This run uses the IHP SG13G2 PDK with a modified .lib file. The gates' delay, capacitance and power values were changed, so the results differ from those of the original IHP SG13G2. The other PDK files (.lef, .gds, wire RC) are unchanged.

--- src/rtl/prefetch_buffer_if.sv ---
// Handshake/window bundle between fetch stage, prefetch buffer and length decoder.
// master = fetch/decode side, slave = the buffer.
interface prefetch_buffer_if #(
    parameter int FETCH_BYTES = 16,
    parameter int ADDR_WIDTH  = 32
);
    localparam int CW = $clog2(FETCH_BYTES) + 1;

    logic                     fb_valid;
    logic                     fb_ready;
    logic [FETCH_BYTES*8-1:0] fb_data;
    logic [ADDR_WIDTH-1:0]    fb_pc;
    logic [CW-2:0]            fb_offset;
    logic                     flush;
    logic [CW-1:0]            win_bytes;
    logic [FETCH_BYTES*8-1:0] win_data;
    logic [ADDR_WIDTH-1:0]    win_pc;
    logic [CW-1:0]            consume;

    modport master (
        output fb_valid, fb_data, fb_pc, fb_offset, flush, consume,
        input  fb_ready, win_bytes, win_data, win_pc
    );

    modport slave (
        input  fb_valid, fb_data, fb_pc, fb_offset, flush, consume,
        output fb_ready, win_bytes, win_data, win_pc
    );
endinterface

--- src/rtl/prefetch_buffer.sv ---
// Byte-granular fetch-block queue presenting a sliding instruction-byte window.
// Define PFB_BYPASS_EN to let a block entering an empty buffer show in the window the same cycle.
module prefetch_buffer #(
    parameter int FETCH_BYTES = 16,
    parameter int DEPTH       = 4,
    parameter int ADDR_WIDTH  = 32,
    parameter int CW          = $clog2(FETCH_BYTES) + 1
) (
    input  logic             clk,
    input  logic             rst_n,
    prefetch_buffer_if.slave bus
);
    localparam int W  = FETCH_BYTES * 8;
    localparam int PW = (DEPTH > 1) ? $clog2(DEPTH) : 1;
    localparam int NW = $clog2(DEPTH + 1);
    localparam int BW = CW - 1;
    localparam logic [CW-1:0] FB = CW'(FETCH_BYTES);

    logic [W-1:0]          data_q [DEPTH];
    logic [ADDR_WIDTH-1:0] pc_q   [DEPTH];
    logic [PW-1:0]         head_q, head_d, tail_q, tail_d;
    logic [NW-1:0]         count_q, count_d;
    logic [BW-1:0]         bp_q, bp_d;

    logic [PW-1:0]   next_idx;
    logic [2*W-1:0]  pair, shifted;
    logic            byp, push, write, pop, wrap, load_off;
    logic [CW-1:0]   c, s;
    logic [BW-1:0]   base_bp;

    assign bus.fb_ready = (count_q != NW'(DEPTH));
    assign next_idx     = head_q + 1'b1;
    assign pair         = {data_q[next_idx], data_q[head_q]};
    assign shifted      = pair >> {bp_q, 3'b000};

`ifdef PFB_BYPASS_EN
    assign byp = (count_q == '0) && bus.fb_valid && !bus.flush;
`else
    assign byp = 1'b0;
`endif

    always_comb begin
        bus.win_bytes = '0;
        bus.win_data  = '0;
        bus.win_pc    = '0;
        if (count_q != '0) begin
            bus.win_bytes = (count_q == NW'(1)) ? (FB - {1'b0, bp_q}) : FB;
            bus.win_data  = shifted[W-1:0];
            bus.win_pc    = pc_q[head_q] | ADDR_WIDTH'(bp_q);
        end
`ifdef PFB_BYPASS_EN
        if (byp) begin
            bus.win_bytes = FB - {1'b0, bus.fb_offset};
            bus.win_data  = bus.fb_data >> {bus.fb_offset, 3'b000};
            bus.win_pc    = bus.fb_pc | ADDR_WIDTH'(bus.fb_offset);
        end
`endif
    end

    // s < 2*FETCH_BYTES always, so its top bit flags a pop and the low bits are the new bp.
    always_comb begin
        c        = (bus.consume > bus.win_bytes) ? bus.win_bytes : bus.consume;
        base_bp  = byp ? bus.fb_offset : bp_q;
        s        = {1'b0, base_bp} + c;
        wrap     = s[CW-1];
        push     = bus.fb_valid && bus.fb_ready && !bus.flush;
        write    = push && !(byp && wrap);
        pop      = wrap && !byp;
        load_off = write && ((count_q == '0) || ((count_q == NW'(1)) && pop));
        count_d  = count_q + NW'(write) - NW'(pop);
        head_d   = head_q + PW'(pop);
        tail_d   = tail_q + PW'(write);
        bp_d     = (load_off && !byp) ? bus.fb_offset : s[BW-1:0];
        if (bus.flush) begin
            count_d = '0;
            head_d  = '0;
            tail_d  = '0;
            bp_d    = '0;
        end
    end

    always_ff @(posedge clk or negedge rst_n) begin
        if (!rst_n) begin
            head_q  <= '0;
            tail_q  <= '0;
            count_q <= '0;
            bp_q    <= '0;
        end else begin
            head_q  <= head_d;
            tail_q  <= tail_d;
            count_q <= count_d;
            bp_q    <= bp_d;
        end
    end

    always_ff @(posedge clk) begin
        if (write) begin
            data_q[tail_q] <= bus.fb_data;
            pc_q[tail_q]   <= bus.fb_pc;
        end
    end
endmodule

--- src/flat_wrapper.sv ---
// flat-port wrapper written by rule: the top's interface ports become plain ports
module prefetch_buffer_flat 
#(
    parameter int FETCH_BYTES = 16,
    parameter int DEPTH       = 4,
    parameter int ADDR_WIDTH  = 32,
    parameter int CW          = $clog2(FETCH_BYTES) + 1
)
  (clk, rst_n, bus_fb_valid, bus_fb_data, bus_fb_pc, bus_fb_offset, bus_flush, bus_consume, bus_fb_ready, bus_win_bytes, bus_win_data, bus_win_pc);
  prefetch_buffer_if #(.FETCH_BYTES(FETCH_BYTES), .ADDR_WIDTH(ADDR_WIDTH)) bus_i ();
  input  logic clk;
  input  logic rst_n;
  input wire logic [$bits(bus_i.fb_valid)-1:0] bus_fb_valid;
  input wire logic [$bits(bus_i.fb_data)-1:0] bus_fb_data;
  input wire logic [$bits(bus_i.fb_pc)-1:0] bus_fb_pc;
  input wire logic [$bits(bus_i.fb_offset)-1:0] bus_fb_offset;
  input wire logic [$bits(bus_i.flush)-1:0] bus_flush;
  input wire logic [$bits(bus_i.consume)-1:0] bus_consume;
  output wire logic [$bits(bus_i.fb_ready)-1:0] bus_fb_ready;
  output wire logic [$bits(bus_i.win_bytes)-1:0] bus_win_bytes;
  output wire logic [$bits(bus_i.win_data)-1:0] bus_win_data;
  output wire logic [$bits(bus_i.win_pc)-1:0] bus_win_pc;
  assign bus_i.fb_valid = bus_fb_valid;
  assign bus_i.fb_data = bus_fb_data;
  assign bus_i.fb_pc = bus_fb_pc;
  assign bus_i.fb_offset = bus_fb_offset;
  assign bus_i.flush = bus_flush;
  assign bus_i.consume = bus_consume;
  assign bus_fb_ready = bus_i.fb_ready;
  assign bus_win_bytes = bus_i.win_bytes;
  assign bus_win_data = bus_i.win_data;
  assign bus_win_pc = bus_i.win_pc;
  prefetch_buffer #(.FETCH_BYTES(FETCH_BYTES), .DEPTH(DEPTH), .ADDR_WIDTH(ADDR_WIDTH), .CW(CW)) u_core (.clk(clk), .rst_n(rst_n), .bus(bus_i));
endmodule
--- config.mk ---
export PLATFORM = ihp-sg13g2
export DESIGN_NAME = prefetch_buffer_flat
export DESIGN_NICKNAME = d
export VERILOG_FILES = /design/src/rtl/prefetch_buffer_if.sv /design/src/rtl/prefetch_buffer.sv /design/src/flat_wrapper.sv
export SDC_FILE = /design/constraint.sdc
export NUM_CORES = 1
export LEC_CHECK = 0
export BUFFER_PORTS_ARGS = -buffer_cell sg13g2_buf_2
export CORE_MARGIN = 20
export CORE_UTILIZATION = 55
export DETAILED_ROUTE_END_ITERATION = 8
export LIB_FILES = /design/modified/sg13g2_stdcell_typ_1p20V_25C.lib
export PLACE_DENSITY = 0.77
export REMOVE_ABC_BUFFERS = 1
export SETUP_SLACK_MARGIN = 0.05
export SLEW_MARGIN = 20
export SYNTH_ARGS = -nofsm -noshare
export SYNTH_HDL_FRONTEND = slang
export SYNTH_SLANG_ARGS = --single-unit
export TNS_END_PERCENT = 20
--- constraint.sdc ---
create_clock -name clk -period 2.7 [get_ports clk]
set_input_delay 0.405 -clock clk [delete_from_list [all_inputs] [get_ports clk]]
set_output_delay 0.405 -clock clk [all_outputs]
set_load 0.03 [all_outputs]
--- ihp-sg13g2_excerpts/config.mk ---
# From ihp-sg13g2/config.mk (excerpt)
# A value set with ?= is a default, which the design's own settings replace.
export DONT_USE_CELLS += \
sg13g2_lgcp_1 \
sg13g2_sighold \
sg13g2_slgcp_1 \
sg13g2_dfrbp_2
export CORE_MARGIN ?= 17.5
export PLACE_DENSITY ?= 0.65
export MIN_ROUTING_LAYER    ?= Metal2
export MAX_ROUTING_LAYER    ?= Metal5
--- ihp-sg13g2_excerpts/tech.lef ---
# From ihp-sg13g2/lef/sg13g2_tech.lef (excerpt)
LAYER Metal1
  TYPE ROUTING ;
  DIRECTION HORIZONTAL ;
  PITCH 0.42 ;
  WIDTH 0.16 ;
END Metal1
LAYER Metal2
  TYPE ROUTING ;
  DIRECTION VERTICAL ;
  PITCH 0.48 ;
  WIDTH 0.20 ;
END Metal2
LAYER Metal3
  TYPE ROUTING ;
  DIRECTION HORIZONTAL ;
  PITCH 0.42 ;
  WIDTH 0.20 ;
END Metal3
LAYER Metal4
  TYPE ROUTING ;
  DIRECTION VERTICAL ;
  PITCH 0.48 ;
  WIDTH 0.20 ;
END Metal4
LAYER Metal5
  TYPE ROUTING ;
  DIRECTION HORIZONTAL ;
  PITCH 0.42 ;
  WIDTH 0.20 ;
END Metal5
# From ihp-sg13g2/lef/sg13g2_stdcell.lef (excerpt)
SITE CoreSite
  CLASS CORE ;
  SIZE 0.48 BY 3.78 ;
END CoreSite
--- ihp-sg13g2_excerpts/setRC.tcl ---
# From ihp-sg13g2/setRC.tcl (excerpt)
# Resistance in kohm and capacitance in pF, per um of wire. Final timing uses extracted values instead.
set_layer_rc -layer Metal2 -resistance 2.53519E-03 -capacitance 1.69121E-04
set_layer_rc -layer Metal3 -resistance 1.54329E-03 -capacitance 1.82832E-04
set_layer_rc -layer Metal4 -resistance 6.31424E-04 -capacitance 1.66454E-04
set_layer_rc -layer Metal5 -resistance 6.84051E-04 -capacitance 8.57431E-05
set_wire_rc -signal -resistance 2.07259E-03 -capacitance 1.73072E-04
set_wire_rc -clock -resistance 2.48603E-03 -capacitance 1.44812E-04
--- ihp-sg13g2_excerpts/modified/cells.lib ---
/* Modified .lib (not the original IHP SG13G2 values) */
/* Excerpt of the modified library that the flow read. Cells: for some kinds of gate, the type with
   the most instances after synthesis (run 1). Some cells of the worst setup path after layout (run
   1) are included. Delay tables are given for some arcs of that path, cut to the rows and columns
   near its slews and loads. Of an arc's conditions, only those that set its delay on the path are
   kept. The other tables are samples, cut to their first index points. Other cells, attributes and
   tables are omitted. */
/* /design/modified/sg13g2_stdcell_typ_1p20V_25C.lib (modified) */
library (sg13g2_stdcell_typ_1p20V_25C) {
  delay_model : table_lookup;
  capacitive_load_unit (1,pf);
  leakage_power_unit : "1pW";
  time_unit : "1ns";
  voltage_unit : "1V";
  nom_voltage : 1.2;
  power_lut_template (POWER_7x7ds1) {
    variable_1 : input_transition_time;
    variable_2 : total_output_net_capacitance;
  }
  lu_table_template (TIMING_DELAY_7x7ds1) {
    variable_1 : input_net_transition;
    variable_2 : total_output_net_capacitance;
  }
  power_lut_template (passive_POWER_7x1ds1) {
    variable_1 : input_transition_time;
  }
  cell (sg13g2_a21oi_1) {
    area : 9.072;
    cell_leakage_power : 88.1473;
    pin (Y) {
      direction : "output";
      function : "!((A1*A2)+B1)";
      timing () {
        related_pin : "A1";
        timing_sense : negative_unate;
        timing_type : combinational;
        cell_rise (TIMING_DELAY_7x7ds1) {
          index_1 ("0.0186, 0.0966, 0.174");
          index_2 ("0.001, 0.0234");
          values ( \
            "0.0455029, 0.173342", \
            "0.0704684, 0.204827", \
            "0.0841345, 0.231298" \
          );
        }
      }
    }
    pin (A1) {
      direction : "input";
      capacitance : 0.00424963;
      rise_capacitance : 0.00421015;
      fall_capacitance : 0.00428911;
    }
    pin (A2) {
      direction : "input";
      capacitance : 0.00429978;
      rise_capacitance : 0.00436511;
      fall_capacitance : 0.00423446;
    }
    pin (B1) {
      direction : "input";
      capacitance : 0.00405839;
      rise_capacitance : 0.00415781;
      fall_capacitance : 0.00395898;
    }
  }
  cell (sg13g2_and3_1) {
    area : 12.7008;
    cell_leakage_power : 104.13;
    pin (X) {
      direction : "output";
      function : "(A*B*C)";
      timing () {
        related_pin : "A";
        timing_sense : positive_unate;
        timing_type : combinational;
        cell_rise (TIMING_DELAY_7x7ds1) {
          index_1 ("0.0186, 0.0966");
          index_2 ("0.001, 0.0234");
          values ( \
            "0.10788, 0.19861", \
            "0.14604, 0.237382" \
          );
        }
      }
    }
    pin (A) {
      direction : "input";
      capacitance : 0.00362608;
      rise_capacitance : 0.0036159;
      fall_capacitance : 0.00363625;
    }
    pin (B) {
      direction : "input";
      capacitance : 0.00359561;
      rise_capacitance : 0.00365584;
      fall_capacitance : 0.00353537;
    }
    pin (C) {
      direction : "input";
      capacitance : 0.00360715;
      rise_capacitance : 0.00368455;
      fall_capacitance : 0.00352974;
    }
  }
  cell (sg13g2_buf_1) {
    area : 7.2576;
    cell_leakage_power : 67.2934;
    pin (X) {
      direction : "output";
      function : "A";
      internal_power () {
        related_pin : "A";
        rise_power (POWER_7x7ds1) {
          index_1 ("0.0186, 0.0966, 0.174");
          index_2 ("0.001, 0.0234, 0.039");
          values ( \
            "0.00651444, 0.00698184, 0.00696983", \
            "0.00620508, 0.00658819, 0.00667574", \
            "0.00624839, 0.00652943, 0.00653926" \
          );
        }
      }
    }
    pin (A) {
      direction : "input";
      capacitance : 0.00210495;
      rise_capacitance : 0.00213224;
      fall_capacitance : 0.00207767;
    }
  }
  cell (sg13g2_buf_8) {
    area : 23.5872;
    pin (X) {
      direction : "output";
      function : "A";
      timing () {
        related_pin : "A";
        timing_sense : positive_unate;
        timing_type : combinational;
        cell_fall (TIMING_DELAY_7x7ds1) {
          index_1 ("0.0186, 0.0966, 0.174");
          index_2 ("0.001, 0.1872, 0.312");
          values ( \
            "0.0813226, 0.165873, 0.21195", \
            "0.129255, 0.215367, 0.26152", \
            "0.161169, 0.250072, 0.296245" \
          );
        }
      }
    }
    pin (A) {
      direction : "input";
      capacitance : 0.00796618;
      rise_capacitance : 0.00809923;
      fall_capacitance : 0.00783313;
    }
  }
  cell (sg13g2_dfrbpq_1) {
    area : 48.9888;
    cell_leakage_power : 367.572;
    pin (Q) {
      direction : "output";
      function : "IQ";
    }
    pin (CLK) {
      direction : "input";
      capacitance : 0.00321283;
      rise_capacitance : 0.00344445;
      fall_capacitance : 0.00294261;
      internal_power () {
        rise_power (passive_POWER_7x1ds1) {
          index_1 ("0.0186, 0.0966");
          values ( \
            "0.00872697, 0.0084218" \
          );
        }
      }
    }
    pin (D) {
      direction : "input";
      capacitance : 0.00164676;
      rise_capacitance : 0.00163505;
      fall_capacitance : 0.00165848;
    }
    pin (RESET_B) {
      direction : "input";
      capacitance : 0.00590053;
      rise_capacitance : 0.00591204;
      fall_capacitance : 0.00589092;
    }
    ff (IQ,IQN) {
      clear : "RESET_B'";
      clocked_on : "CLK";
      next_state : "D";
    }
  }
  cell (sg13g2_dfrbpq_2) {
    area : 50.8032;
    pin (Q) {
      direction : "output";
      function : "IQ";
      timing () {
        related_pin : "CLK";
        timing_sense : non_unate;
        timing_type : rising_edge;
        cell_rise (TIMING_DELAY_7x7ds1) {
          index_1 ("0.0186, 0.0966, 0.174");
          index_2 ("0.0468, 0.078, 0.1296");
          values ( \
            "0.191396, 0.226243, 0.28353", \
            "0.221428, 0.256249, 0.31361", \
            "0.241965, 0.276753, 0.334009" \
          );
        }
      }
    }
    pin (CLK) {
      direction : "input";
      capacitance : 0.00322371;
      rise_capacitance : 0.00345572;
      fall_capacitance : 0.00295302;
    }
    pin (D) {
      direction : "input";
      capacitance : 0.001651;
      rise_capacitance : 0.00163946;
      fall_capacitance : 0.00166256;
    }
    pin (RESET_B) {
      direction : "input";
      capacitance : 0.00595164;
      rise_capacitance : 0.00596365;
      fall_capacitance : 0.00594162;
    }
    ff (IQ,IQN) {
      clear : "RESET_B'";
      clocked_on : "CLK";
      next_state : "D";
    }
  }
  cell (sg13g2_inv_1) {
    area : 5.4432;
    cell_leakage_power : 49.1425;
    pin (Y) {
      direction : "output";
      function : "!(A)";
      timing () {
        related_pin : "A";
        timing_sense : negative_unate;
        timing_type : combinational;
        cell_rise (TIMING_DELAY_7x7ds1) {
          index_1 ("0.0186, 0.0966");
          index_2 ("0.001, 0.0234, 0.039");
          values ( \
            "0.0263228, 0.108668, 0.164015", \
            "0.0509868, 0.163045, 0.220598" \
          );
        }
      }
    }
    pin (A) {
      direction : "input";
      capacitance : 0.00286745;
      rise_capacitance : 0.0029192;
      fall_capacitance : 0.00281571;
    }
  }
  cell (sg13g2_mux2_1) {
    area : 18.144;
    cell_leakage_power : 197.071;
    pin (X) {
      direction : "output";
      function : "(!S*A0)+(S*A1)";
      timing () {
        related_pin : "A0";
        timing_sense : positive_unate;
        timing_type : combinational;
        cell_fall (TIMING_DELAY_7x7ds1) {
          index_1 ("0.0186, 0.0966, 0.174");
          index_2 ("0.001, 0.0234, 0.039");
          values ( \
            "0.133144, 0.235114, 0.286457", \
            "0.176433, 0.279896, 0.331496", \
            "0.209228, 0.315799, 0.367805" \
          );
        }
      }
      internal_power () {
        related_pin : "S";
        rise_power (POWER_7x7ds1) {
          index_1 ("0.0186, 0.0966, 0.174");
          index_2 ("0.001, 0.0234");
          values ( \
            "0.00862293, 0.0089845", \
            "0.00853616, 0.00887939", \
            "0.00850652, 0.00878249" \
          );
        }
      }
    }
    pin (A0) {
      direction : "input";
      capacitance : 0.0030308;
      rise_capacitance : 0.00307708;
      fall_capacitance : 0.00298451;
    }
    pin (A1) {
      direction : "input";
      capacitance : 0.00314422;
      rise_capacitance : 0.00319032;
      fall_capacitance : 0.00309813;
    }
    pin (S) {
      direction : "input";
      capacitance : 0.00550484;
      rise_capacitance : 0.00555528;
      fall_capacitance : 0.00545439;
    }
  }
  cell (sg13g2_nand2_1) {
    area : 7.2576;
    cell_leakage_power : 72.3086;
    pin (Y) {
      direction : "output";
      function : "!(A*B)";
      timing () {
        related_pin : "B";
        timing_sense : negative_unate;
        timing_type : combinational;
        cell_rise (TIMING_DELAY_7x7ds1) {
          index_1 ("0.0186, 0.0966");
          index_2 ("0.001, 0.0234");
          values ( \
            "0.0328341, 0.111894", \
            "0.0647734, 0.165507" \
          );
        }
      }
    }
    pin (A) {
      direction : "input";
      capacitance : 0.00412688;
      rise_capacitance : 0.00418653;
      fall_capacitance : 0.00406723;
    }
    pin (B) {
      direction : "input";
      capacitance : 0.00425871;
      rise_capacitance : 0.00442732;
      fall_capacitance : 0.00409009;
    }
  }
  cell (sg13g2_nor2_1) {
    area : 7.2576;
    cell_leakage_power : 52.2418;
    pin (Y) {
      direction : "output";
      function : "!(A+B)";
    }
    pin (A) {
      direction : "input";
      capacitance : 0.00288865;
      rise_capacitance : 0.00286157;
      fall_capacitance : 0.00291572;
    }
    pin (B) {
      direction : "input";
      capacitance : 0.00277311;
      rise_capacitance : 0.00284313;
      fall_capacitance : 0.00270307;
    }
  }
  cell (sg13g2_nor2_2) {
    area : 10.8864;
    pin (Y) {
      direction : "output";
      function : "!(A+B)";
      timing () {
        related_pin : "B";
        timing_sense : negative_unate;
        timing_type : combinational;
        cell_fall (TIMING_DELAY_7x7ds1) {
          index_1 ("0.174, 0.3294, 0.6408");
          index_2 ("0.001, 0.0234");
          values ( \
            "0.0393513, 0.0914198", \
            "0.0490682, 0.121787", \
            "0.0613732, 0.164065" \
          );
        }
      }
    }
    pin (A) {
      direction : "input";
      capacitance : 0.00551315;
      rise_capacitance : 0.00546972;
      fall_capacitance : 0.00555659;
    }
    pin (B) {
      direction : "input";
      capacitance : 0.0053241;
      rise_capacitance : 0.00546356;
      fall_capacitance : 0.00518463;
    }
  }
  cell (sg13g2_o21ai_1) {
    area : 9.072;
    cell_leakage_power : 112.71;
    pin (Y) {
      direction : "output";
      function : "!((A1+A2)*B1)";
      timing () {
        related_pin : "B1";
        timing_sense : negative_unate;
        timing_type : combinational;
        when : "(!A1 * A2)";
        cell_rise (TIMING_DELAY_7x7ds1) {
          index_1 ("0.0966, 0.174, 0.3294");
          index_2 ("0.0234, 0.039");
          values ( \
            "0.179652, 0.244831", \
            "0.223809, 0.294326", \
            "0.294723, 0.380557" \
          );
        }
      }
    }
    pin (A1) {
      direction : "input";
      capacitance : 0.00472017;
      rise_capacitance : 0.00484985;
      fall_capacitance : 0.00459049;
    }
    pin (A2) {
      direction : "input";
      capacitance : 0.00467684;
      rise_capacitance : 0.00493856;
      fall_capacitance : 0.00441512;
    }
    pin (B1) {
      direction : "input";
      capacitance : 0.00449348;
      rise_capacitance : 0.00461947;
      fall_capacitance : 0.0043675;
    }
  }
  cell (sg13g2_or2_1) {
    area : 9.072;
    cell_leakage_power : 52.8517;
    pin (X) {
      direction : "output";
      function : "(A+B)";
      timing () {
        related_pin : "A";
        timing_sense : positive_unate;
        timing_type : combinational;
        cell_rise (TIMING_DELAY_7x7ds1) {
          index_1 ("0.0186, 0.0966, 0.174");
          index_2 ("0.001, 0.0234");
          values ( \
            "0.074404, 0.16149", \
            "0.12346, 0.211237", \
            "0.155096, 0.24402" \
          );
        }
      }
    }
    pin (A) {
      direction : "input";
      capacitance : 0.00320937;
      rise_capacitance : 0.00319709;
      fall_capacitance : 0.00322165;
    }
    pin (B) {
      direction : "input";
      capacitance : 0.00298626;
      rise_capacitance : 0.00305365;
      fall_capacitance : 0.00291885;
    }
  }
  cell (sg13g2_tiehi) {
    area : 7.2576;
    cell_leakage_power : 36.001;
    pin (L_HI) {
      direction : "output";
      function : "1";
    }
  }
  cell (sg13g2_xnor2_1) {
    area : 14.5152;
    cell_leakage_power : 126.599;
    pin (Y) {
      direction : "output";
      function : "!(A^B)";
      timing () {
        related_pin : "A";
        timing_sense : non_unate;
        timing_type : combinational;
        cell_rise (TIMING_DELAY_7x7ds1) {
          index_1 ("0.0186, 0.0966, 0.174");
          index_2 ("0.001, 0.0234");
          values ( \
            "0.069627, 0.238611", \
            "0.10488, 0.279786", \
            "0.12678, 0.31535" \
          );
        }
      }
    }
    pin (A) {
      direction : "input";
      capacitance : 0.0069148;
      rise_capacitance : 0.00695563;
      fall_capacitance : 0.00687398;
    }
    pin (B) {
      direction : "input";
      capacitance : 0.00625862;
      rise_capacitance : 0.00628482;
      fall_capacitance : 0.00623242;
    }
  }
}
Results with the modified .lib:
== Word-level counts from Yosys, hierarchy flattened ==
Memories as Yosys holds them, arrays and structs flattened.
Cells that the tools add are included.
W data, S select, Z words.

* Memories kept: 2
* Memory bits (writable): 640
* Word-level logic and storage cells: 38
* Flip-flop bits (word level): 11
* Input port bits: 173

* Eq/ne operators: 2
* Shift-type cells: 1
* Multiplexer cells: 12
* Add/subtract/negate cells: 7
* Bitwise gates (word level): 1
* Reductions and logical operators: 8
* $lt $le $gt $ge: 1

{| class="wikitable"
|+ Memory list
! name !! depth !! bits a word !! read ports !! clocked after Yosys merged registers in !! wr ports !! RTL line !! RTL
|-
| u_core.data_q || 4 || 128 || 2 || 0 || 1 || prefetch_buffer.sv:19 || <nowiki>logic [W-1:0] data_q [DEPTH];</nowiki>
|-
| u_core.pc_q || 4 || 32 || 1 || 0 || 1 || prefetch_buffer.sv:20 || <nowiki>logic [ADDR_WIDTH-1:0] pc_q [DEPTH];</nowiki>
|}

{| class="wikitable"
|+ Operators by type and width
! kind !! count
|-
| $shr A256 B7 Y128 || 1
|-
| $mux W128 || 1
|-
| $mux W32 || 1
|-
| $or A32 B4 Y32 || 1
|-
| $mux W5 || 3
|-
| $mux W4 || 2
|-
| $add A4 B5 Y5 || 1
|-
| $gt A5 B5 Y1 || 1
|-
| $sub A5 B4 Y5 const A || 1
|-
| $add A2 B1 Y2 || 2
|-
| $logic_and A1 B1 Y1 || 4
|-
| $mux W2 || 2
|-
| $add A3 B1 Y3 || 1
|-
| $eq A3 B1 Y1 const B || 1
|-
| $logic_not A3 Y1 || 1
|-
| $mux W3 || 1
|-
| $ne A3 B3 Y1 const B || 1
|-
| $reduce_bool A3 Y1 || 1
|-
| $sub A3 B1 Y3 || 1
|-
| $add A2 B1 Y2 const B || 1
|-
| $mux W1 || 2
|-
| $logic_not A1 Y1 || 1
|-
| $logic_or A1 B1 Y1 || 1
|}

== Logic depth before layout (Yosys ltp) ==
Gate-level depths: netlist (run 1).

* Word-level depth: 11
* Mapped depth: 18
* Gate-level depth less buffers: 12

== Worst setup path after synthesis (run 1) ==
Ideal clock, no wire load.

* Kind: reg2out
* Start point: register u_core.head_q[0]
* End point: output bus_win_pc[3]
* Slack: -33 ps
* Path buffers: 7
* Arrival time: 2328 ps
* Cell stages (with the launch flop): 11
* Required time: 2295 ps
* Path through: dfrbpq_1 buf_1 buf_2 buf_2 buf_2 buf_4 buf_2 buf_2 mux4_1 nor2_1 nor2_1

* Cells in the longest elaborated chain, start to end: 3

{| class="wikitable"
|+ Ends and longest elaborated chain
! what !! RTL line !! RTL
|-
| start, declared || prefetch_buffer.sv:21 || <nowiki>logic [PW-1:0] head_q, head_d, tail_q, tail_d;</nowiki>
|-
| start signal, assigned || prefetch_buffer.sv:84 || <nowiki>head_q <= '0;</nowiki>
|-
| start signal, assigned || prefetch_buffer.sv:89 || <nowiki>head_q <= head_d;</nowiki>
|-
| $mem_v2 Z4 W32 || - ||
|-
| $or A32 B4 Y32 || prefetch_buffer.sv:49 || <nowiki>bus.win_pc = pc_q[head_q] | ADDR_WIDTH'(bp_q);</nowiki>
|-
| $mux W32 || prefetch_buffer.sv:46 || <nowiki>if (count_q != '0) begin</nowiki>
|-
| end, declared || flat_wrapper.sv:22 || <nowiki>output wire logic [$bits(bus_i.win_pc)-1:0] bus_win_pc;</nowiki>
|}

No other way between the ends.

== Worst setup path after layout (run 1) ==
* Start point: register u_core.head_q[1]
* End point: output bus_win_data[69]

* Cells in the longest elaborated chain, start to end: 4

{| class="wikitable"
|+ Ends and longest elaborated chain
! what !! RTL line !! RTL
|-
| $add A2 B1 Y2 || prefetch_buffer.sv:32 || <nowiki>assign next_idx = head_q + 1'b1;</nowiki>
|-
| $mem_v2 Z4 W128 (*) || - ||
|-
| $shr A256 B7 Y128 (*) || prefetch_buffer.sv:34 || <nowiki>assign shifted = pair >> {bp_q, 3'b000};</nowiki>
|-
| $mux W128 (*) || prefetch_buffer.sv:46 ||
|-
| end, declared || flat_wrapper.sv:21 || <nowiki>output wire logic [$bits(bus_i.win_data)-1:0] bus_win_data;</nowiki>
|}

Mark *: on every way between the ends. The rest lies on a longest branch, timed or not.

== Cells and area after synthesis (run 1), for the excerpt's cell types ==
{| class="wikitable"
|+ Instances and area
! library cell !! count !! total area (µm²)
|-
| mux2_1 || 1109 || 20121.7
|-
| dfrbpq_1 || 651 || 31891.7
|-
| buf_1 || 440 || 3193.3
|-
| nand2_1 || 241 || 1749.1
|-
| nor2_1 || 201 || 1458.8
|-
| a21oi_1 || 151 || 1369.9
|-
| o21ai_1 || 84 || 762.0
|-
| inv_1 || 12 || 65.3
|-
| xnor2_1 || 9 || 130.6
|-
| buf_8 || 6 || 141.5
|-
| or2_1 || 4 || 36.3
|-
| and3_1 || 3 || 38.1
|-
| nor2_2 || 2 || 21.8
|-
| tiehi || 1 || 7.3
|-
| types not in the excerpt (24) || 494 || 12874.3
|-
| total || 3408 || 73861.7
|}

== Slew, load and delay along the final worst setup path (run 1) ==
Extracted parasitics: loads include the wires, and delays are computed at the effective capacitance, not at the whole load.

* Kind: reg2out
* Launch clock arrival: 0.4481 ns

{| class="wikitable"
|+ Arc by arc
! library cell !! arc !! edge in and out !! input wire delay (ns) !! input transition (ns) !! output load (pF) !! cell delay (ns) !! output arrival (ns)
|-
| dfrbpq_2 || CLK -> Q || rise -> rise || 0.0000 || 0.0342 || 0.1041 || 0.2596 || 0.7077
|-
| buf_16 || A -> X || rise -> rise || 0.0037 || 0.1725 || 0.1243 || 0.1807 || 0.8921
|-
| buf_8 || A -> X || rise -> rise || 0.0072 || 0.0647 || 0.0759 || 0.1386 || 1.0379
|-
| mux4_1 || S0 -> X || rise -> fall || 0.0010 || 0.0652 || 0.0096 || 0.3420 || 1.3809
|-
| buf_1 || A -> X || fall -> fall || 0.0001 || 0.0783 || 0.0056 || 0.1151 || 1.4961
|-
| mux2_1 || A1 -> X || fall -> fall || 0.0001 || 0.0366 || 0.0138 || 0.2015 || 1.6977
|-
| mux2_1 || A0 -> X || fall -> fall || 0.0002 || 0.0900 || 0.0088 || 0.2085 || 1.9063
|-
| nand2_1 || B -> Y || fall -> rise || 0.0001 || 0.0696 || 0.0049 || 0.0701 || 1.9765
|-
| nand3_1 || C -> Y || rise -> fall || 0.0000 || 0.0777 || 0.0093 || 0.1592 || 2.1357
|-
| o21ai_1 || B1 -> Y || fall -> rise || 0.0002 || 0.1671 || 0.0284 || 0.2418 || 2.3777
|-
| nor2_2 || B -> Y || rise -> fall || 0.0010 || 0.3777 || 0.0098 || 0.0815 || 2.4601
|-
| buf_8 || A -> X || fall -> fall || 0.0001 || 0.0626 || 0.0333 || 0.1230 || 2.5832
|}

* Arrival time: 2.5837 ns
* Required time: 2.2950 ns
* Slack: -0.2887 ns

Results with the modified .lib:
==> run summary, run 1 <==
The post-layout net count is 4832. The detailed-routed wire length on Metal3 came out at 68.5 mm. The number of cells after detailed placement came out at 4481. The flow ran to the end, but the final reports show violations. Of the total power, the clock network draws 0.231.

The clock tree root buffer cell is buf_16. The nature of the critical path endpoint is a primary output. The I/O pin total is 339. The power density over the cells is 474 nW/µm².

The switching portion of total power came out at 0.314. VDD sags by at most 7040 µV. The critical path data arrival time came out at 2580 ps.

The number of DRC violations after detailed-routing iteration 0 is 1403. The peak clock frequency supported by timing came out at 335 MHz. The first TritonRoute pass finished after 5 iterations.

The final routed wirelength across all metal layers is 152 mm. The share of total power dissipated in combinational logic is 0.410. Max-cap violations in this run came to 0. The die extent in y came out at 406 µm. The leakage power is 2180 nW. The synthesized instance count is 3408. The number of global-route vias before repair is 30800. At the pin with the least slew margin, the transition time is 687 ps. In this run the cell area of the synthesized design comes to 73900 µm². The sum of net half-perimeters after detailed placement is 119 mm.

The clock network latency to the later pin of the worst-skew pair came out at 450 ps. For this configuration, the core starts out at a cell density of 0.556. The level count of the clock H-tree came out at 4. The clock transition at the registers of the reported paths is 30 ps. The slack of the critical path came out at -289 ps.

The clock skew after layout came out at 8.83 ps. The hold violation count in the final report is 0. The finished cells cover 92200 µm². At the worst endpoint, the required time is 2300 ps. The count of state elements after synthesis came out at 651.

The utilization after layout is 0.694. TritonCTS built the clock tree. The internal power of the cells totals 0.0300 W. The average wire length per cell after detail routing is 32.6 µm. The routed via count is 29200. The area of the core came out at 133000 µm². The wire length on Metal4 came out at 4.00 mm. The well-tap cell count came out at 0. Entering global routing, the biggest net connects 17 pins. After synthesis, the cell types taking the most area are dfrbpq_1 43%, mux2_1 27%, mux4_1 14%, buf_1 4.3%, nand2_1 2.4%. The top fanout value on the critical path is 8. The max-fanout violation count came out at 2. The wire length of the first global-routing pass is 227 mm. Counting every sink on the clock net gives 651. The count of unique library cells instantiated by Yosys came out at 38.

Setup repair after global routing could not meet its margin everywhere. The post-synthesis to final-layout area growth came out at 24.9%. The routability-driven placement congestion ratio is 0.530. In this run the remaining antenna-violating nets after routing total 0. The checks that failed: fanout limit, setup timing. The average via count per standard cell is 6.24. The remaining design rule violation count came out at 0. The critical path is of the reg -> out type. The portion of total power attributed to sequential cells is 0.359. The mean cell area of the mapped netlist is 21.7 µm². The number of max-slew violations in the final report came out at 0. The headroom to the max-slew limit came out at 0.726. The horizontal die dimension came out at 406 µm. The final period demand of the worst path came out at 2990 ps. Once layout is complete, the cells apart from fillers number 4673. The net switching power came out at 0.0137 W. The sum of routed wire segments on Metal2 is 79.8 mm.

The area after detailed placement came out at 83500 µm². The portion of the post-synthesis area used by sequential elements came out at 0.432. The fraction of the cycle the final worst path needs came out at 1.11. Input and output buffers added on the ports amount to 338.

The number of setup violations in the final report is 128. The number of buffers inserted by hold repair at cts came out at 0. Global routing finished with a remaining overflow of 0.

The biggest area contributor in the post-synthesis netlist is dfrbpq_1. The total CTS buffers came out at 99. The largest buffer count on any clock path is 3. The full die area came out at 165000 µm². The fraction of final layout cells sized beyond drive strength 1 came out at 0.166. The overall global routing resource usage came out at 0.116. The initial antenna violation count came out at 1. The total number of placement rows came out at 96. The proportion of netlist area held by the largest area contributor came out at 0.432.

The number of warnings printed during yosys synthesis is 1. The worst hold-check path type is in -> async. The worst setup path is launched from a flip-flop.
what timing repair did:
item	CTS	global route
resized for setup	279	113
gates cloned	0	0
endpoints found under the hold margin	0	0
pin swaps	16	28
setup buffers	44	33
endpoints found under the setup margin	162	156
metal layers:
| layer | vias to the layer above | GRT usage | share of wire |
|---|---|---|---|
| Metal4 | 6 | 0.00198 | 0.026 |
| Metal5 | - | 0 | 0.000079 |
| Metal2 | 13600 | 0.278 | 0.52 |
| Metal1 | 15100 | - | - |
| Metal3 | 527 | 0.192 | 0.45 |
kinds of logic after synthesis:
| family | count (synthesis) | synth area share |
|---|---|---|
| buffers and inverters | 485 | 0.0502 |
| multiplexers | 1389 | 0.417 |
| XOR/XNOR | 10 | 0.00197 |
| AND/OR/NAND/NOR | 595 | 0.0630 |
| other | 1 | 0.0000983 |
| AO/OA/AOI/OAI | 277 | 0.0361 |
| flip-flops | 651 | 0.432 |
sequential cells by signal, summed over array words and instances (netlist names):
signal	count
u_core.tail_q	2
u_core.count_q	3
u_core.bp_q	4
u_core.head_q	2
u_core.data_q	512
u_core.pc_q	128
path summary, 6_finish.rpt:
kind	startpoint	endpoint	slack, ps	cells past startpoint
setup / recovery	u_core.head_q[1]$_DFF_PN0_	bus_win_data[69]	-290	11
hold / removal	rst_n	u_core.bp_q[3]$_DFF_PN0_	180	1
setup reg to reg	u_core.count_q[0]$_DFF_PN0_	u_core.head_q[1]$_DFF_PN0_	220	13
hold reg to reg	u_core.pc_q[3][5]$_DFFE_PP_	u_core.pc_q[3][5]$_DFFE_PP_	310	1
max in group asynchronous	rst_n	u_core.tail_q[0]$_DFF_PN0_	2050	2
min in group clk	bus_fb_offset[2]	u_core.bp_q[2]$_DFF_PN0_	190	2
power groups by stage:
stage | combinational, W | sequential [W] | clock, W
floorplan | 0.0155 | 0.0160 | 0
global placement | 0.0161 | 0.0157 | 0
detailed placement | 0.0163 | 0.0158 | 0
CTS | 0.0174 | 0.0157 | 0.0102
global route | 0.0192 | 0.0160 | 0.0105
finish | 0.0179 | 0.0157 | 0.0101
layout make-up:
| class | count | area (µm²) |
|---|---|---|
| Clock buffer | 114 | 5170 |
| Timing Repair Buffer | 982 | 12000 |
| Inverter | 14 | 83.5 |
| Multi-Input combinational cell | 2271 | 38400 |
| Antenna cell | 1 | 5.44 |
| Fill cell | 5635 | 40700 |
| Sequential cell | 651 | 31900 |
| Tie cell | 640 | 4640 |
cell usage in the layout, fill, tap and decap left out, drive strengths merged:
master / netlist / routed
a21o: 4 / 4
a21oi: 153 / 153
a221oi: 17 / 17
a22oi: 19 / 19
and2: 4 / 4
and3: 3 / 3
and4: 2 / 2
antennanp: 0 / 1
buf: 471 / 1096
dfrbpq: 651 / 651
inv: 14 / 14
mux2: 1109 / 1109
mux4: 280 / 280
nand2: 241 / 241
nand2b: 14 / 14
nand3: 70 / 70
nand3b: 1 / 1
nand4: 5 / 5
nor2: 203 / 203
nor2b: 39 / 39
nor3: 4 / 4
nor4: 2 / 2
o21ai: 84 / 84
or2: 4 / 4
or3: 2 / 2
or4: 1 / 1
tiehi: 1 / 640
xnor2: 9 / 9
xor2: 1 / 1
critical path: stages (launching register included):
cell	delay [ps]
dfrbpq_2	260
buf_16	180
buf_8	140
mux4_1	340
buf_1	120
mux2_1	200
mux2_1	210
nand2_1	70
nand3_1	160
o21ai_1	240
nor2_2	80
buf_8	120
Yosys cell counts:
library cell and count:
a21o_1 3, a21o_2 1, a21oi_1 151, a21oi_2 2, a221oi_1 17, a22oi_1 19
and2_1 3, and2_2 1, and3_1 3, and4_1 2, buf_1 440, buf_16 1
buf_2 19, buf_4 5, buf_8 6, dfrbpq_1 651, inv_1 12, inv_2 1
inv_4 1, mux2_1 1109, mux4_1 280, nand2_1 241, nand2b_1 14, nand3_1 70
nand3b_1 1, nand4_1 5, nor2_1 201, nor2_2 2, nor2b_1 39, nor3_1 4
nor4_1 2, o21ai_1 84, or2_1 4, or3_1 2, or4_1 1, tiehi 1
xnor2_1 9, xor2_1 1
stage by stage:
step	total power [W]	hold WS [ps]	setup slack [ps]	TNS [ps]
3_5_place_dp	0.0321	306	-258	-3520
4_1_cts	0.0433	92.6	-324	-30510
2_1_floorplan	0.0315	292	-8190	-4849720
3_3_place_gp	0.0318	303	22.0	0
5_1_grt	0.0458	85.2	-490	-46410
6_report	0.0437	177	-289	-19010
Note: power is estimated with default switching activity, not from simulation.
==> run 2, diff against run 1 <==
Settings changed: CORE_UTILIZATION 55 to 36, PLACE_DENSITY 0.77 to 0.53.
Results with the modified .lib:
==> run summary, run 2 (synthesis results as in run 1) <==
The hold violation count in the final report came to 0. The headroom to the max-slew limit is 0.719. The average wire length per cell after detail routing came out at 34.6 µm. The checks that failed: fanout limit, setup timing. The wire length on Metal4 is 1.63 mm.

The overall global routing resource usage is 0.0843. The largest registers in the layout are u_core.data_q x512, u_core.pc_q x128, u_core.bp_q x4. The routability-driven placement congestion ratio came out at 0.513. Pin placement for this block handled 339 I/O pins. The worst endpoint required time is 2300 ps. The path class of the tightest hold or removal check is in -> async. At the end of the flow, the number of nets in the layout was 4856.

The number of cells after detailed placement came out at 4508. The count of input and output buffers came out at 338. The wire length of the first global-routing pass came out at 239 mm. The leakage power came out at 4850 nW.

The flow ran to the end, but the final reports show violations. For this design, the slowest cell found on the critical path is mux4_1. The top fanout value on the critical path came out at 6.

The horizontal die dimension is 493 µm. The detailed-routed wire length on Metal3 came out at 76.9 mm. The number of cells in the finished layout apart from fillers is 4697.

The level count of the clock H-tree came out at 4. The initial antenna violation count came to 3. The clock skew after layout is 9.03 ps. The startpoint identified for the worst register-to-register timing path is u_core.bp_q[1]$_DFF_PN0_.

The final period demand of the worst path is 3050 ps. The total grt overflow is 0. Entering global routing, the biggest net connects 17 pins.

The sink count of the clock tree is 651. In this run the power density over the cells is 474 nW/µm². More flip-flops sit in one register than any other, and that register is u_core.data_q.

The first TritonRoute pass finished after 4 iterations. The critical path goes through buf_16 > buf_8 > buf_16 > buf_16 > mux4_1 > buf_1 > mux2_1 > mux2_1 > mux2_1 > o21ai_1 > nor2_1 > buf_4. Counting along the longest clock path gives a buffer depth of 3. The area of combinational cells with multiple inputs came out at 38600 µm². After detailed routing, the wire length on Metal2 is 84.1 mm. Setup repair after global routing could not meet its margin everywhere. The critical path in this run is classified as reg -> out. Tap insertion was completed with 0 tapcells. Grouping stages by cell kind, the critical path spends the most delay in multiplexers. The number of inserted filler cells in the final layout came out at 11600. The actual transition at the worst max-transition pin is 705 ps. The endpoint identified for the worst register-to-register timing path is u_core.head_q[1]$_DFF_PN0_. The number of buffers inserted by hold repair at cts is 0. Setup violations remaining at the end of the flow were counted as 128.

The number of max-slew violations in the final report came to 0. The fraction of the cycle the final worst path needs is 1.13. The buffer and inverter count on the worst path came out at 6. The worst setup timing slack at the placement stage came out at -393 ps. The worst setup path is launched from a flip-flop.

The sum of net half-perimeters after detailed placement came out at 129 mm. The nature of the critical path endpoint is a primary output. The number of DRC violations after detailed-routing iteration 0 is 1185.

In the layout the commonest cells are 1084 x mux2_1, 646 x dfrbpq_1, 640 x tiehi, 369 x buf_1, 339 x buf_2. The post-synthesis to final-layout area growth came out at 25.7%. Across all register-to-register paths, the minimum setup slack is 190 ps.

The largest voltage drop on the vdd net is 8150 µV. The peak clock frequency supported by timing is 328 MHz. The register with the most flip-flops in the layout has 512 of them.

The max-fanout violation count came to 2. The fraction of final layout cells sized beyond drive strength 1 came out at 0.180. The worst stage delay on the critical path is 330 ps.

After clock tree synthesis, the clock-pin slew on the worst setup and hold paths is 40 ps. The initial utilization of the core area, before any placement, comes to 0.363. The area of the core came out at 204000 µm².

The die covers 243000 µm². The cell count of the worst reg-to-reg path came out at 13. The routed via count came out at 28600. Clock tree synthesis selected as its root buffer the cell buf_16. TritonCTS built the clock tree. The slack of the critical path came out at -348 ps. Data on the critical path arrives at its endpoint at 2640 ps. In this run, CTS created clock tree buffers numbering 99. The floorplan step set the die height to 493 µm.

The remaining antenna violation count after routing came out at 0. The number of maximum-capacitance constraint violations came out at 0. The number of global-route vias before repair was 31500. The average via count per standard cell is 6.08.

The remaining design rule violation count is 0. The clock network latency to the later pin of the worst-skew pair is 470 ps. After detailed routing, the total wire length is 163 mm. The initialized floorplan defines 119 standard-cell rows.

The area taken by flip-flops and latches came out at 31900 µm². Leaving out fill and tap cells, the most frequent cell in the layout is mux2_1.
[run 2: cell type report]
type                    count  area share
multi-input cells        2271       0.415
flip-flops and latches    651       0.344
diodes                      1   0.0000586
repair buffers           1006       0.135
inverters                  14    0.000899
tie cells                 640      0.0500
clock buffers             114      0.0557
[run 2: where the power goes]
part | switching [W] | internal, W
clock network | 0.00321 | 0.00697
logic | 0.00893 | 0.00927
registers | 0.00166 | 0.0140
total | 0.0138 | 0.0302
[run 2: worst max-delay path by stage]
stage | slack (ps) | endpoint | cells past startpoint | start
4_1_cts | -490 | bus_win_data[126] | 12 | u_core.head_q[1]$_DFF_PN0_
3_3_place_gp | -10 | bus_win_data[126] | 11 | u_core.head_q[0]$_DFF_PN0_
2_1_floorplan | -8190 | u_core.data_q[0][0]$_DFFE_PP_ | 5 | u_core.count_q[0]$_DFF_PN0_
3_5_place_dp | -390 | bus_win_data[126] | 12 | u_core.head_q[1]$_DFF_PN0_
5_1_grt | -570 | bus_win_data[126] | 12 | u_core.head_q[1]$_DFF_PN0_
6_report | -350 | bus_win_data[114] | 12 | u_core.head_q[1]$_DFF_PN0_
[run 2: repair_timing]
item | in CTS | in global routing
cloned | 0 | 0
setup endpoints to repair | 152 | 163
pin swaps | 17 | 39
setup buffers | 15 | 61
resized for setup | 225 | 212
[run 2: routing by layer]
layer,part of all wire,GRT usage
Metal5,0.00049,0
Metal4,0.010,0.000323
Metal3,0.47,0.149
Metal2,0.52,0.192
[run 2: per-stage QoR]
stage	hold WS [ps]	util	power [W]	setup TNS, ps	cell area, µm²
3_3_place_gp	303	0.413	0.0326	-13.7	84000
2_1_floorplan	292	-	0.0315	-4849720	74900
4_1_cts	41.2	0.447	0.0435	-39930	91000
5_1_grt	39.7	0.456	0.0463	-56120	92900
3_5_place_dp	306	0.413	0.0326	-11060	84100
6_report	140	0.456	0.0440	-23450	92900
[run 2: worst register-to-register path, delay by kind of cell, from the launching register on]
family,cells,stage delay (ps)
AOI/OAI and AO/OA,5,680
buffers and inverters,3,580
DFF,1,230
and+or+nand+nor,5,910
